$ cat src/rtl/i2c_slave_block_if.sv
// Byte-level and pad-level signal bundle between the I2C target engine and its user.
interface i2c_slave_block_if;
    logic       scl_i;
    logic       sda_i;
    logic       sda_o;
    logic       rx_ack_i;
    logic [7:0] tx_data_i;
    logic       tx_req_o;
    logic [7:0] rx_data_o;
    logic       rx_valid_o;
    logic       addressed_o;
    logic       rw_o;
    logic       gen_call_o;
    logic       master_nack_o;
    logic       busy_o;

    modport slave (
        input  scl_i, sda_i, rx_ack_i, tx_data_i,
        output sda_o, tx_req_o, rx_data_o, rx_valid_o, addressed_o,
               rw_o, gen_call_o, master_nack_o, busy_o
    );

    modport master (
        output scl_i, sda_i, rx_ack_i, tx_data_i,
        input  sda_o, tx_req_o, rx_data_o, rx_valid_o, addressed_o,
               rw_o, gen_call_o, master_nack_o, busy_o
    );
endinterface

$ cat src/rtl/i2c_slave_block.sv
// I2C target protocol engine: START/STOP detection, 7-bit address match, byte rx/tx.
// Optional general-call (address 8'h00) support when I2C_SLAVE_GENERAL_CALL_EN is defined.
module i2c_slave_block #(
    parameter logic [6:0] SLAVE_ADDR = 7'h3C
) (
    input  logic             i2c_core_clock_i,
    input  logic             reset_bit_i,
    i2c_slave_block_if.slave bus
);
    localparam int unsigned BYTE_W = 8;
    localparam int unsigned CNT_W  = 3;
    localparam int unsigned SYNC_W = 3;
    localparam logic [CNT_W-1:0] CNT_TOP = '1;

    typedef enum logic [2:0] {
        IDLE,
        ADDR,
        ADDR_ACK,
        WR_DATA,
        WR_ACK,
        RD_DATA,
        RD_ACK
    } state_t;

    state_t              state;
    logic [SYNC_W-1:0]   scl_sync;
    logic [SYNC_W-1:0]   sda_sync;
    logic [CNT_W-1:0]    bit_cnt;
    logic [BYTE_W-1:0]   shift_q;
    logic                byte_done;
    logic                ack_bit;
    logic                sda_q;
    logic [BYTE_W-1:0]   rx_data_q;
    logic                rx_valid_q;
    logic                addressed_q;
    logic                rw_q;
    logic                nack_q;
    logic                busy_q;

    logic                scl_rise;
    logic                scl_fall;
    logic                start_det;
    logic                stop_det;
    logic                addr_match;
    logic                gc_match;
    logic [BYTE_W-1:0]   rx_byte;

    // Stage 2 is the synchronized level, stage 3 the previous sample for edges.
    assign scl_rise  =  scl_sync[1] & ~scl_sync[2];
    assign scl_fall  = ~scl_sync[1] &  scl_sync[2];
    assign start_det =  scl_sync[1] &  scl_sync[2] & ~sda_sync[1] &  sda_sync[2];
    assign stop_det  =  scl_sync[1] &  scl_sync[2] &  sda_sync[1] & ~sda_sync[2];

    assign rx_byte    = {shift_q[BYTE_W-2:0], sda_sync[1]};
    assign addr_match = (shift_q[BYTE_W-1:1] == SLAVE_ADDR);

    always_ff @(posedge i2c_core_clock_i) begin
        if (reset_bit_i) begin
            scl_sync    <= '1;
            sda_sync    <= '1;
            state       <= IDLE;
            bit_cnt     <= CNT_TOP;
            shift_q     <= '0;
            byte_done   <= 1'b0;
            ack_bit     <= 1'b1;
            sda_q       <= 1'b1;
            rx_data_q   <= '0;
            rx_valid_q  <= 1'b0;
            addressed_q <= 1'b0;
            rw_q        <= 1'b0;
            nack_q      <= 1'b0;
            busy_q      <= 1'b0;
        end else begin
            scl_sync   <= {scl_sync[SYNC_W-2:0], bus.scl_i};
            sda_sync   <= {sda_sync[SYNC_W-2:0], bus.sda_i};
            rx_valid_q <= 1'b0;
            nack_q     <= 1'b0;

            if (start_det) begin
                state       <= ADDR;
                bit_cnt     <= CNT_TOP;
                byte_done   <= 1'b0;
                addressed_q <= 1'b0;
                busy_q      <= 1'b1;
                sda_q       <= 1'b1;
            end else if (stop_det) begin
                state       <= IDLE;
                byte_done   <= 1'b0;
                addressed_q <= 1'b0;
                busy_q      <= 1'b0;
                sda_q       <= 1'b1;
            end else begin
                case (state)
                    IDLE: begin
                        sda_q <= 1'b1;
                    end
                    ADDR: begin
                        if (scl_rise) begin
                            shift_q <= rx_byte;
                            if (bit_cnt == '0) byte_done <= 1'b1;
                            else               bit_cnt   <= bit_cnt - CNT_W'(1);
                        end else if (scl_fall && byte_done) begin
                            byte_done <= 1'b0;
                            if (addr_match || gc_match) begin
                                state       <= ADDR_ACK;
                                sda_q       <= 1'b0;
                                rw_q        <= shift_q[0];
                                addressed_q <= 1'b1;
                            end else begin
                                state <= IDLE;
                                sda_q <= 1'b1;
                            end
                        end
                    end
                    ADDR_ACK: begin
                        if (scl_fall) begin
                            bit_cnt <= CNT_TOP;
                            if (rw_q) begin
                                state   <= RD_DATA;
                                shift_q <= bus.tx_data_i;
                                sda_q   <= bus.tx_data_i[BYTE_W-1];
                            end else begin
                                state <= WR_DATA;
                                sda_q <= 1'b1;
                            end
                        end
                    end
                    WR_DATA: begin
                        if (scl_rise) begin
                            shift_q <= rx_byte;
                            if (bit_cnt == '0) begin
                                byte_done  <= 1'b1;
                                rx_data_q  <= rx_byte;
                                rx_valid_q <= 1'b1;
                            end else begin
                                bit_cnt <= bit_cnt - CNT_W'(1);
                            end
                        end else if (scl_fall && byte_done) begin
                            byte_done <= 1'b0;
                            state     <= WR_ACK;
                            sda_q     <= bus.rx_ack_i;
                        end
                    end
                    WR_ACK: begin
                        // NACK takes the same path; the master is expected to STOP.
                        if (scl_fall) begin
                            state   <= WR_DATA;
                            bit_cnt <= CNT_TOP;
                            sda_q   <= 1'b1;
                        end
                    end
                    RD_DATA: begin
                        if (scl_fall) begin
                            if (bit_cnt == '0) begin
                                state <= RD_ACK;
                                sda_q <= 1'b1;
                            end else begin
                                bit_cnt <= bit_cnt - CNT_W'(1);
                                shift_q <= {shift_q[BYTE_W-2:0], 1'b0};
                                sda_q   <= shift_q[BYTE_W-2];
                            end
                        end
                    end
                    RD_ACK: begin
                        if (scl_rise) begin
                            ack_bit <= sda_sync[1];
                        end else if (scl_fall) begin
                            if (!ack_bit) begin
                                state   <= RD_DATA;
                                bit_cnt <= CNT_TOP;
                                shift_q <= bus.tx_data_i;
                                sda_q   <= bus.tx_data_i[BYTE_W-1];
                            end else begin
                                nack_q <= 1'b1;
                                state  <= IDLE;
                                sda_q  <= 1'b1;
                            end
                        end
                    end
                    default: begin
                        state <= IDLE;
                        sda_q <= 1'b1;
                    end
                endcase
            end
        end
    end

`ifdef I2C_SLAVE_GENERAL_CALL_EN
    logic gen_call_q;

    // Only the write form of the general call is answered.
    assign gc_match = (shift_q == BYTE_W'(0));

    always_ff @(posedge i2c_core_clock_i) begin
        if (reset_bit_i) begin
            gen_call_q <= 1'b0;
        end else if (start_det || stop_det) begin
            gen_call_q <= 1'b0;
        end else if (state == ADDR && scl_fall && byte_done && gc_match && !addr_match) begin
            gen_call_q <= 1'b1;
        end
    end

    assign bus.gen_call_o = gen_call_q;
`else
    assign gc_match       = 1'b0;
    assign bus.gen_call_o = 1'b0;
`endif

    // Decoded from flops so tx_data_i is sampled in the same cycle as the fall detection.
    assign bus.tx_req_o = scl_fall &&
                          ((state == ADDR_ACK && rw_q) || (state == RD_ACK && !ack_bit));

    assign bus.sda_o         = sda_q;
    assign bus.rx_data_o     = rx_data_q;
    assign bus.rx_valid_o    = rx_valid_q;
    assign bus.addressed_o   = addressed_q;
    assign bus.rw_o          = rw_q;
    assign bus.master_nack_o = nack_q;
    assign bus.busy_o        = busy_q;
endmodule
$ cat src/flat_wrapper.sv
// flat-port wrapper written by rule: the top's interface ports become plain ports
module i2c_slave_block_flat 
#(
    parameter logic [6:0] SLAVE_ADDR = 7'h3C
)
  (i2c_core_clock_i, reset_bit_i, bus_scl_i, bus_sda_i, bus_rx_ack_i, bus_tx_data_i, bus_sda_o, bus_tx_req_o, bus_rx_data_o, bus_rx_valid_o, bus_addressed_o, bus_rw_o, bus_gen_call_o, bus_master_nack_o, bus_busy_o);
  i2c_slave_block_if bus_i ();
  input  logic i2c_core_clock_i;
  input  logic reset_bit_i;
  input wire logic [$bits(bus_i.scl_i)-1:0] bus_scl_i;
  input wire logic [$bits(bus_i.sda_i)-1:0] bus_sda_i;
  input wire logic [$bits(bus_i.rx_ack_i)-1:0] bus_rx_ack_i;
  input wire logic [$bits(bus_i.tx_data_i)-1:0] bus_tx_data_i;
  output wire logic [$bits(bus_i.sda_o)-1:0] bus_sda_o;
  output wire logic [$bits(bus_i.tx_req_o)-1:0] bus_tx_req_o;
  output wire logic [$bits(bus_i.rx_data_o)-1:0] bus_rx_data_o;
  output wire logic [$bits(bus_i.rx_valid_o)-1:0] bus_rx_valid_o;
  output wire logic [$bits(bus_i.addressed_o)-1:0] bus_addressed_o;
  output wire logic [$bits(bus_i.rw_o)-1:0] bus_rw_o;
  output wire logic [$bits(bus_i.gen_call_o)-1:0] bus_gen_call_o;
  output wire logic [$bits(bus_i.master_nack_o)-1:0] bus_master_nack_o;
  output wire logic [$bits(bus_i.busy_o)-1:0] bus_busy_o;
  assign bus_i.scl_i = bus_scl_i;
  assign bus_i.sda_i = bus_sda_i;
  assign bus_i.rx_ack_i = bus_rx_ack_i;
  assign bus_i.tx_data_i = bus_tx_data_i;
  assign bus_sda_o = bus_i.sda_o;
  assign bus_tx_req_o = bus_i.tx_req_o;
  assign bus_rx_data_o = bus_i.rx_data_o;
  assign bus_rx_valid_o = bus_i.rx_valid_o;
  assign bus_addressed_o = bus_i.addressed_o;
  assign bus_rw_o = bus_i.rw_o;
  assign bus_gen_call_o = bus_i.gen_call_o;
  assign bus_master_nack_o = bus_i.master_nack_o;
  assign bus_busy_o = bus_i.busy_o;
  i2c_slave_block #(.SLAVE_ADDR(SLAVE_ADDR)) u_core (.i2c_core_clock_i(i2c_core_clock_i), .reset_bit_i(reset_bit_i), .bus(bus_i));
endmodule
$ cat config.mk
export PLATFORM = asap7
export DESIGN_NAME = i2c_slave_block_flat
export DESIGN_NICKNAME = d
export VERILOG_FILES = /design/src/rtl/i2c_slave_block_if.sv /design/src/rtl/i2c_slave_block.sv /design/src/flat_wrapper.sv
export SDC_FILE = /design/constraint.sdc
export NUM_CORES = 1
export LEC_CHECK = 0
export ABC_AREA = 0
export BUFFER_PORTS_ARGS = -buffer_cell BUFx2_ASAP7_75t_R
export CORE_MARGIN = 1
export CORE_UTILIZATION = 40
export CORNER = WC
export CTS_CLUSTER_SIZE = 30
export DETAILED_ROUTE_END_ITERATION = 6
export PLACE_DENSITY_LB_ADDON = 0.2
export SKIP_CTS_REPAIR_TIMING = 1
export SLEW_MARGIN = 20
export SYNTH_ARGS = -nofsm -noshare
export SYNTH_HDL_FRONTEND = slang
export SYNTH_SLANG_ARGS = --single-unit
$ cat constraint.sdc
# times in ps, capacitances in fF
create_clock -name i2c_core_clock_i -period 720 [get_ports i2c_core_clock_i]
set_input_delay 108 -clock i2c_core_clock_i [delete_from_list [all_inputs] [get_ports i2c_core_clock_i]]
set_output_delay 108 -clock i2c_core_clock_i [all_outputs]
set_load 2 [all_outputs]
==> impl_metrics.ini, run 1 <==
[status]
outcome = finished clean

[route]
drc_errors = 0
via_per_inst = 6.37
drt-m2-wl_um = 239
antenna_left = 0
wl_m4_um = 55
wl_per_cell_um = 1.70
dr_wl_m3_um = 234
vias = 2046
finalWirelength_um = 546
firstDrtPassIters = 3
drtIter0Drc = 49

[timing]
finalSetupTns_ps = 0
hold_violations = 0
tightest_slew_ps = 195
post-route-period-util = 0.788
min_period_ps = 567
clock_skew_ps = 7.73
setup_ws_ps = 153
setup_viol = 0
max_slew_margin = 0.391
clock.fmax_mhz = 1760
finalMaxSlewViolations = 0
rsz0062_at_grt = false

[floorplanning]
coreArea_um2 = 71.4
io_pins = 29
die-width_um = 10.6
start_util = 0.415
die_y_um = 10.6
die-area_um2 = 113
rows = 31

[global_route]
grt_overflow_total = 0
grt_pass1_wl_um = 852
grt_pass1_vias = 1777
grt_usage = 0.0595
grt_max_degree = 23

[placement]
dp_slack_ps = 221
place_congestion = 0.530
place_inst = 314
place.detailed.hpwl_um = 413
io_buffer_count = 27

[yosys]
yosys.area_share.adder = 0
netlist_area_um2 = 29.7
yosys-top-cells-area = DFFHQNx1, AO21x1, OA21x2
syn_area_per_cell_um2 = 0.120
seq_area_frac_synth = 0.354
ys.flop_type = DFFHQNx1
netlist_top_cells_count = DFFHQNx1, AO21x1, INVx1, BUFx2, NAND2x1
yosys.area_share.simple = 0.234
synth_seq_cells = 36
ys_async_sr_fraction = 0
yosys_warnings = 1
ys_types = 32
syn_inst = 248
synth_comb_area_leader = compound AO/OA/AOI/OAI gates
synth_xor_area_frac = 0.00541
synthMostInstantiatedCell = DFFHQNx1
synth_fp_nets = 261
yosys.area.top_type = DFFHQNx1
synth_compound_area_frac = 0.279
yosysTopAreaCellShare = 0.354

[clocking]
cts_tree = built
root_buffer = BUFx2
clock_sinks = 36
cts_inserted_buffers = 5
cts_max_level = 2
insertion_delay_ps = 78
cts.path.max_buffers = 2
clk_pin_slew_ps = 52

[worst_setup_path]
critical_path_class = reg2out
worstSetupStartpointType = flip-flop
crit_path_max_fanout = 16
startpoint = u_core.state[2]
required_ps = 612
reg2reg_from = u_core.state[2]
crit_arrival_ps = 459
critPathCaptureType = output port

[cells_and_area]
nNetsFinal = 272
drive_gt1_frac = 0.363
antenna_cells = 0
syn_to_final_growth_pct = 9.05
num-fill-cells = 390
final_cells = 321

[worst_hold_path]
hold_path.class = in2reg
min_from = reset_bit_i

[power_and_ir_drop]
leakagePower_nw = 417
powerDensity_nw_per_um2 = 2830
peakVddDrop_mv = 0.724
total_power_uw = 91.6

[flow_run]
maxCapViolations = 0
==> metrics by stage <==
stage / cell area (um2) / utilization / hold slack [ps]
final: 32.3 / 0.453 / 55.3
after global routing: 32.3 / 0.453 / 49.0
after CTS: 32.3 / 0.453 / 53.2
after detailed placement: 31.3 / 0.439 / 67.9
after global placement: 31.3 / 0.439 / 67.6
after floorplan: 29.7 / - / 67.4
==> logic make-up (layout without fill, tap and decap cells) <==
logic type	count (synthesis)	after routing
AOI/OAI and AO/OA	79	79
buffers and inverters	57	68
DFF	36	36
other	1	1
xor gates and xnor gates	1	1
and+or+nand+nor	74	74
==> worst paths after layout <==
path	slack, ps	end	cells past startpoint
max	153	bus_tx_req_o	5
min	55	u_core.bus.busy_o	2
max reg2reg	210	u_core.shift_q[0]	6
min reg2reg	67	u_core.sda_sync[1]	1
==> layout make-up <==
type                            instances  area (um2)  area share
Tie cell                                1      0.0437     0.00135
Multi-Input combinational cell        154        15.4       0.476
Tap cell                               62        1.81      0.0559
Sequential cell                        36        10.5       0.325
Clock buffer                            7        1.01      0.0311
Inverter                               32        1.49      0.0460
Timing Repair Buffer                   29        2.11      0.0654
==> flip-flops by register name (all words and copies together) (netlist names) <==
| register | count |
|---|---|
| u_core.bus.rx_data_o | 8 |
| u_core.shift_q | 8 |
| u_core.bit_cnt | 3 |
| u_core.scl_sync | 3 |
| u_core.sda_sync | 3 |
| u_core.state | 3 |
| u_core.ack_bit | 1 |
| u_core.bus.addressed_o | 1 |
| u_core.bus.busy_o | 1 |
| u_core.bus.master_nack_o | 1 |
| u_core.bus.rw_o | 1 |
| u_core.bus.rx_valid_o | 1 |
| u_core.bus.sda_o | 1 |
| u_core.byte_done | 1 |
==> routing by layer <==
layer,share of wire,up-vias,track usage
M7,0,-,0
M6,0,0,0
M5,0.029,0,0.0170
M4,0.10,23,0.0214
M3,0.43,114,0.101
M2,0.44,1061,0.153
M1,-,848,-
==> where the power goes <==
group,internal (mW),switching (mW)
Clock,0.0210,0.0152
Combinational,0.00388,0.00353
Sequential,0.0469,0.000707
==> layout by cell type (no fill, tap or decap), drive strengths merged <==
cell type	netlist	layout
AND2	16	16
AND3	7	7
AND4	2	2
AND5	2	2
AO21	32	32
AO22	1	1
AO221	2	2
AO32	1	1
AOI21	5	5
AOI221	2	2
BUF	25	36
DFFHQN	36	36
INV	32	32
NAND2	20	20
NAND3	2	2
NOR2	7	7
OA21	19	19
OA211	13	13
OA33	1	1
OAI21	3	3
OR2	4	4
OR3	11	11
OR4	2	2
OR5	1	1
TIELO	1	1
XOR2	1	1
==> worst max-delay path, stage by stage, from the launching register on <==
cell	delay [ps]
DFFHQNx1	166
INVx2	60
NAND2x1	28
AO21x1	51
NOR2x1	32
BUFx2	41
Note: power is estimated with default switching activity, not from simulation.
==> run 2, diff against run 1 <==
Clock period 720 ps to 555 ps, I/O delays scaled along.
==> impl_metrics.ini, run 2 (same netlist as run 1, synthesis figures left out) <==
[timing]
clock.fmax_mhz = 2010
setup_viol = 0
finalSetupTns_ps = 0
finalMaxSlewViolations = 0
tightest_slew_ps = 138
rsz0062_at_grt = false
holdWs_ps = 29.7
max_slew_margin = 0.567
clock_skew_ps = 8.44
post-route-period-util = 0.897
hold_violations = 0
min_period_ps = 498

[global_route]
grt_overflow_total = 0
top_usage_layer = M2
grt_pass1_vias = 1851
grt_usage = 0.0624
grt.m2_usage = 0.154
grt_use_m3 = 0.104
grt_max_degree = 18
gr-usage-m4 = 0.0250
grt_pass1_wl_um = 883

[route]
drtIter0Drc = 58
finalWirelength_um = 552
antenna_left = 0
via_per_inst = 6.36
wl_per_cell_um = 1.70
firstDrtPassIters = 3
drc_errors = 0
vias = 2060

[power_and_ir_drop]
peakVddDrop_mv = 1.11
leakagePower_nw = 421
total_power_uw = 119
powerDensity_nw_per_um2 = 3670

[clocking]
clock_sinks = 36
cts_inserted_buffers = 5
clk_pin_slew_ps = 54
root_buffer = BUFx2
insertion_delay_ps = 79
cts_tree = built
cts_max_level = 2
cts.path.max_buffers = 2

[cells_and_area]
antenna_cells = 0
nNetsFinal = 275
layout_commonest_cell = BUFx2
syn_to_final_growth_pct = 9.78
fin_area_um2 = 32.6
final_cell_mix = BUFx2, DFFHQNx1, AO21x1
drive_gt1_frac = 0.370

[worst_setup_path]
worst_path_most_repeated_cell = BUFx2
critical_path_class = reg2out
reg2reg_depth = 6
crit_path_max_fanout = 9
crit_arrival_ps = 415
critPathCaptureType = output port
required_ps = 472
cpPeakStageDelay_ps = 130
worstSetupStartpointType = flip-flop
path_cells = BUFx2 -> NAND2x1 -> AO21x1 -> NOR2x1 -> BUFx2
cp_slowest_cell = DFFHQNx1

[floorplanning]
coreArea_um2 = 71.4
io_pins = 29
rows = 31
die-width_um = 10.6
die-area_um2 = 113
die_y_um = 10.6
start_util = 0.415

[worst_hold_path]
hold_path.class = in2reg
hold_depth = 2

[placement]
place_congestion = 0.530
dpl_cell_area_um2 = 31.6
io_buffer_count = 27
place.detailed.hpwl_um = 415

[status]
outcome = finished clean

[flow_run]
maxCapViolations = 0
## run 2: worst max-delay path: cells and delay by family (launching register included)
kind | cells | cell delay [ps]
AND/OR/NAND/NOR | 2 | 53
AO/OA/AOI/OAI | 1 | 46
buffers and inverters | 2 | 108
flip-flops | 1 | 130
## run 2: path summary, 6_finish.rpt
path	slack [ps]	from	endpoint
max	57	u_core.state[2]	bus_tx_req_o
min	30	reset_bit_i	u_core.bus.busy_o
max reg2reg	75	u_core.state[2]	u_core.shift_q[0]
min reg2reg	67	u_core.scl_sync[0]	u_core.scl_sync[1]
## run 2: area by class of cell
class	instances	area, um2
fill	384	38.9
timing repair buffer	32	2.33
sequential	36	10.5
tap	62	1.81
multi-input combinational	154	15.4
tie	1	0.0437
inverter	32	1.49
clock buffer	7	1.01
## run 2: report_power, final
| group | total (mW) | switching (mW) | leakage [nW] | internal (mW) |
|---|---|---|---|---|
| Clock | 0.0476 | 0.0203 | 18.9 | 0.0272 |
| Sequential | 0.0618 | 0.000840 | 99.5 | 0.0609 |
| Combinational | 0.0100 | 0.00468 | 303 | 0.00504 |
| Total | 0.119 | 0.0258 | 421 | 0.0932 |
## run 2: metrics by stage
step / worst slack (ps) / utilization / std cells
after floorplan: 118 / - / 248
after global placement: 89.2 / 0.442 / 317
after detailed placement: 86.2 / 0.442 / 317
after CTS: 55.0 / 0.456 / 324
after global routing: 40.3 / 0.456 / 324
final: 57.2 / 0.456 / 324
## run 2: routing by layer
| metal | wire length [um] | vias up |
|---|---|---|
| M1 | - | 854 |
| M2 | 244 | 1083 |
| M3 | 233 | 102 |
| M4 | 51 | 21 |
| M5 | 22 | 0 |
| M6 | 0 | 0 |
| M7 | 0 | - |
==> run 3, diff against run 2 <==
Settings changed: ABC_AREA 0 to 1.
==> impl_metrics.ini, run 3 <==
[status]
outcome = finished clean

[placement]
io_buffer_count = 27
place.detailed.hpwl_um = 427
place_congestion = 0.554
dpl_cell_area_um2 = 35.4

[yosys]
synth_seq_cells = 36
yosys.area.top_type = DFFHQNx1
synth_fp_nets = 276
ys.flop_type = DFFHQNx1
yosys-top-cells-area = DFFHQNx1, AOI21x1, NAND3x1
netlist_top_cells_count = INVx1, DFFHQNx1, AOI21x1
netlist_area_um2 = 32.5
syn_inst = 263
ys_types = 29
yosysTopAreaCellShare = 0.323
synthMostInstantiatedCell = INVx1
syn_area_per_cell_um2 = 0.123
yosys_warnings = 1
seq_area_frac_synth = 0.323
ys_async_sr_fraction = 0

[worst_hold_path]
hold_path.class = in2reg
min_from = bus_sda_i
hold_depth = 2
worstHoldEndpoint = u_core.sda_sync[0]

[cells_and_area]
antenna_cells = 0
nNetsFinal = 304
fin_area_um2 = 36.1
num-fill-cells = 429
final_cell_mix = INVx1, BUFx2, DFFHQNx1
layout_commonest_cell = INVx1
drive_gt1_frac = 0.251
syn_to_final_growth_pct = 11.0

[route]
drc_errors = 0
finalWirelength_um = 540
via_per_inst = 5.93
wl_per_cell_um = 1.51
antenna_left = 0
vias = 2117
drtIter0Drc = 43
firstDrtPassIters = 2

[power_and_ir_drop]
leakagePower_nw = 424
p_switching_uw = 111
powerDensity_nw_per_um2 = 6830
peakVddDrop_mv = 1.60
clkPwrFrac = 0.138
power.share.switching = 0.449
combPwrFrac = 0.510
p_seq_frac = 0.352
total_power_uw = 246
internal_power_uw = 135

[clocking]
clock_sinks = 36
cts.path.max_buffers = 2
root_buffer = BUFx2
cts_max_level = 2
insertion_delay_ps = 78
cts_tree = built
clk_pin_slew_ps = 50
cts_inserted_buffers = 5

[timing]
rsz0062_at_grt = false
max_slew_margin = 0.420
min_period_ps = 507
post-route-period-util = 0.913
setup_viol = 0
tightest_slew_ps = 186
hold_violations = 0
clock_skew_ps = 8.10
clock.fmax_mhz = 1970
finalSetupTns_ps = 0
finalMaxSlewViolations = 0
holdWs_ps = 34.3

[worst_setup_path]
regToRegSetupSlack_ps = 93
reg2reg_depth = 8
reg2reg_from = u_core.state[1]
r2r-end = u_core.shift_q[6]
crit_path_max_fanout = 7
critical_path_class = reg2out
required_ps = 472
critPathCaptureType = output port
crit_arrival_ps = 423
worstSetupStartpointType = flip-flop

[flow_run]
maxCapViolations = 0

[global_route]
grt_pass1_vias = 2000
grt_pass1_wl_um = 906
grt_usage = 0.0573
grt_max_degree = 22
grt_overflow_total = 0

[floorplanning]
start_util = 0.407
rows = 33
die-width_um = 11.0
io_pins = 29
die-area_um2 = 121
coreArea_um2 = 79.9
die_y_um = 11.0
## run 3: cell count changes in the layout (fill, tap and decap cells not counted), sizes merged, moves of 3 or more
cell	before	now
AOI21	5	27
NOR2	7	29
OA211	13	0
NAND3	2	14
INV	32	42
OA21	19	10
OAI21	3	12
AND2	16	8
AO21	32	24
NAND2	20	28
OR3	11	4
NOR3	0	3
## run 3: routing by layer
layer	track usage	vias up	routed length (um)
M4	0.0208	22	44
M1	-	899	-
M7	0	-	0
M3	0.104	87	238
M6	0	0	0
M5	0.0172	0	17
M2	0.138	1109	240
## run 3: worst max-delay path, cell delays in order (launching register included)
cell and delay, ps:
DFFHQNx2 136, INVx8 26, NAND2x2 38, NOR2x2 41, AOI22x1 38, NOR2x1 23, BUFx2 40
## run 3: area by class of cell
class                      count  area (um2)  area share
tie                            1      0.0437     0.00121
inverter                      42        2.06      0.0570
clock buffer                   7       0.642      0.0178
sequential                    36        10.5       0.292
tap                           66        1.92      0.0534
multi-input combinational    172        18.4       0.512
timing repair buffer          33        2.43      0.0675
## run 3: logic make-up (layout without fill, tap and decap cells)
kind of cell | after synthesis | count (layout) | share of synthesized area
AND/OR/NAND/NOR | 94 | 94 | 0.308
flip-flops | 36 | 36 | 0.323
other | 1 | 1 | 0.00135
AO/OA/AOI/OAI | 78 | 78 | 0.260
buffers and inverters | 54 | 82 | 0.107
## run 3: worst max-delay path by stage
stage	cells after the start	to	from	slack, ps
after global routing	6	bus_tx_req_o	u_core.state[1]	31
final	6	bus_tx_req_o	u_core.state[1]	48
after CTS	6	bus_tx_req_o	u_core.state[1]	16
after detailed placement	8	u_core.shift_q[5]	u_core.state[1]	86
after global placement	8	u_core.shift_q[6]	u_core.state[1]	91
after floorplan	9	u_core.bus.rx_data_o[6]	u_core.scl_sync[1]	143
## run 3: power by group through the flow
stage,registers [mW],logic (mW),clock network (mW)
6_report,0.0865,0.126,0.0341
5_1_grt,0.0874,0.132,0.0366
4_1_cts,0.0865,0.126,0.0346
3_5_place_dp,0.0893,0.126,0
3_3_place_gp,0.0893,0.126,0
2_1_floorplan,0.0837,0.128,0
## run 3: through the flow
stage	cells	util	setup WS, ps
after floorplan	263	-	143
after global placement	350	0.443	91.5
after detailed placement	350	0.443	86.2
after CTS	357	0.451	15.6
after global routing	357	0.451	31.1
final	357	0.451	48.4
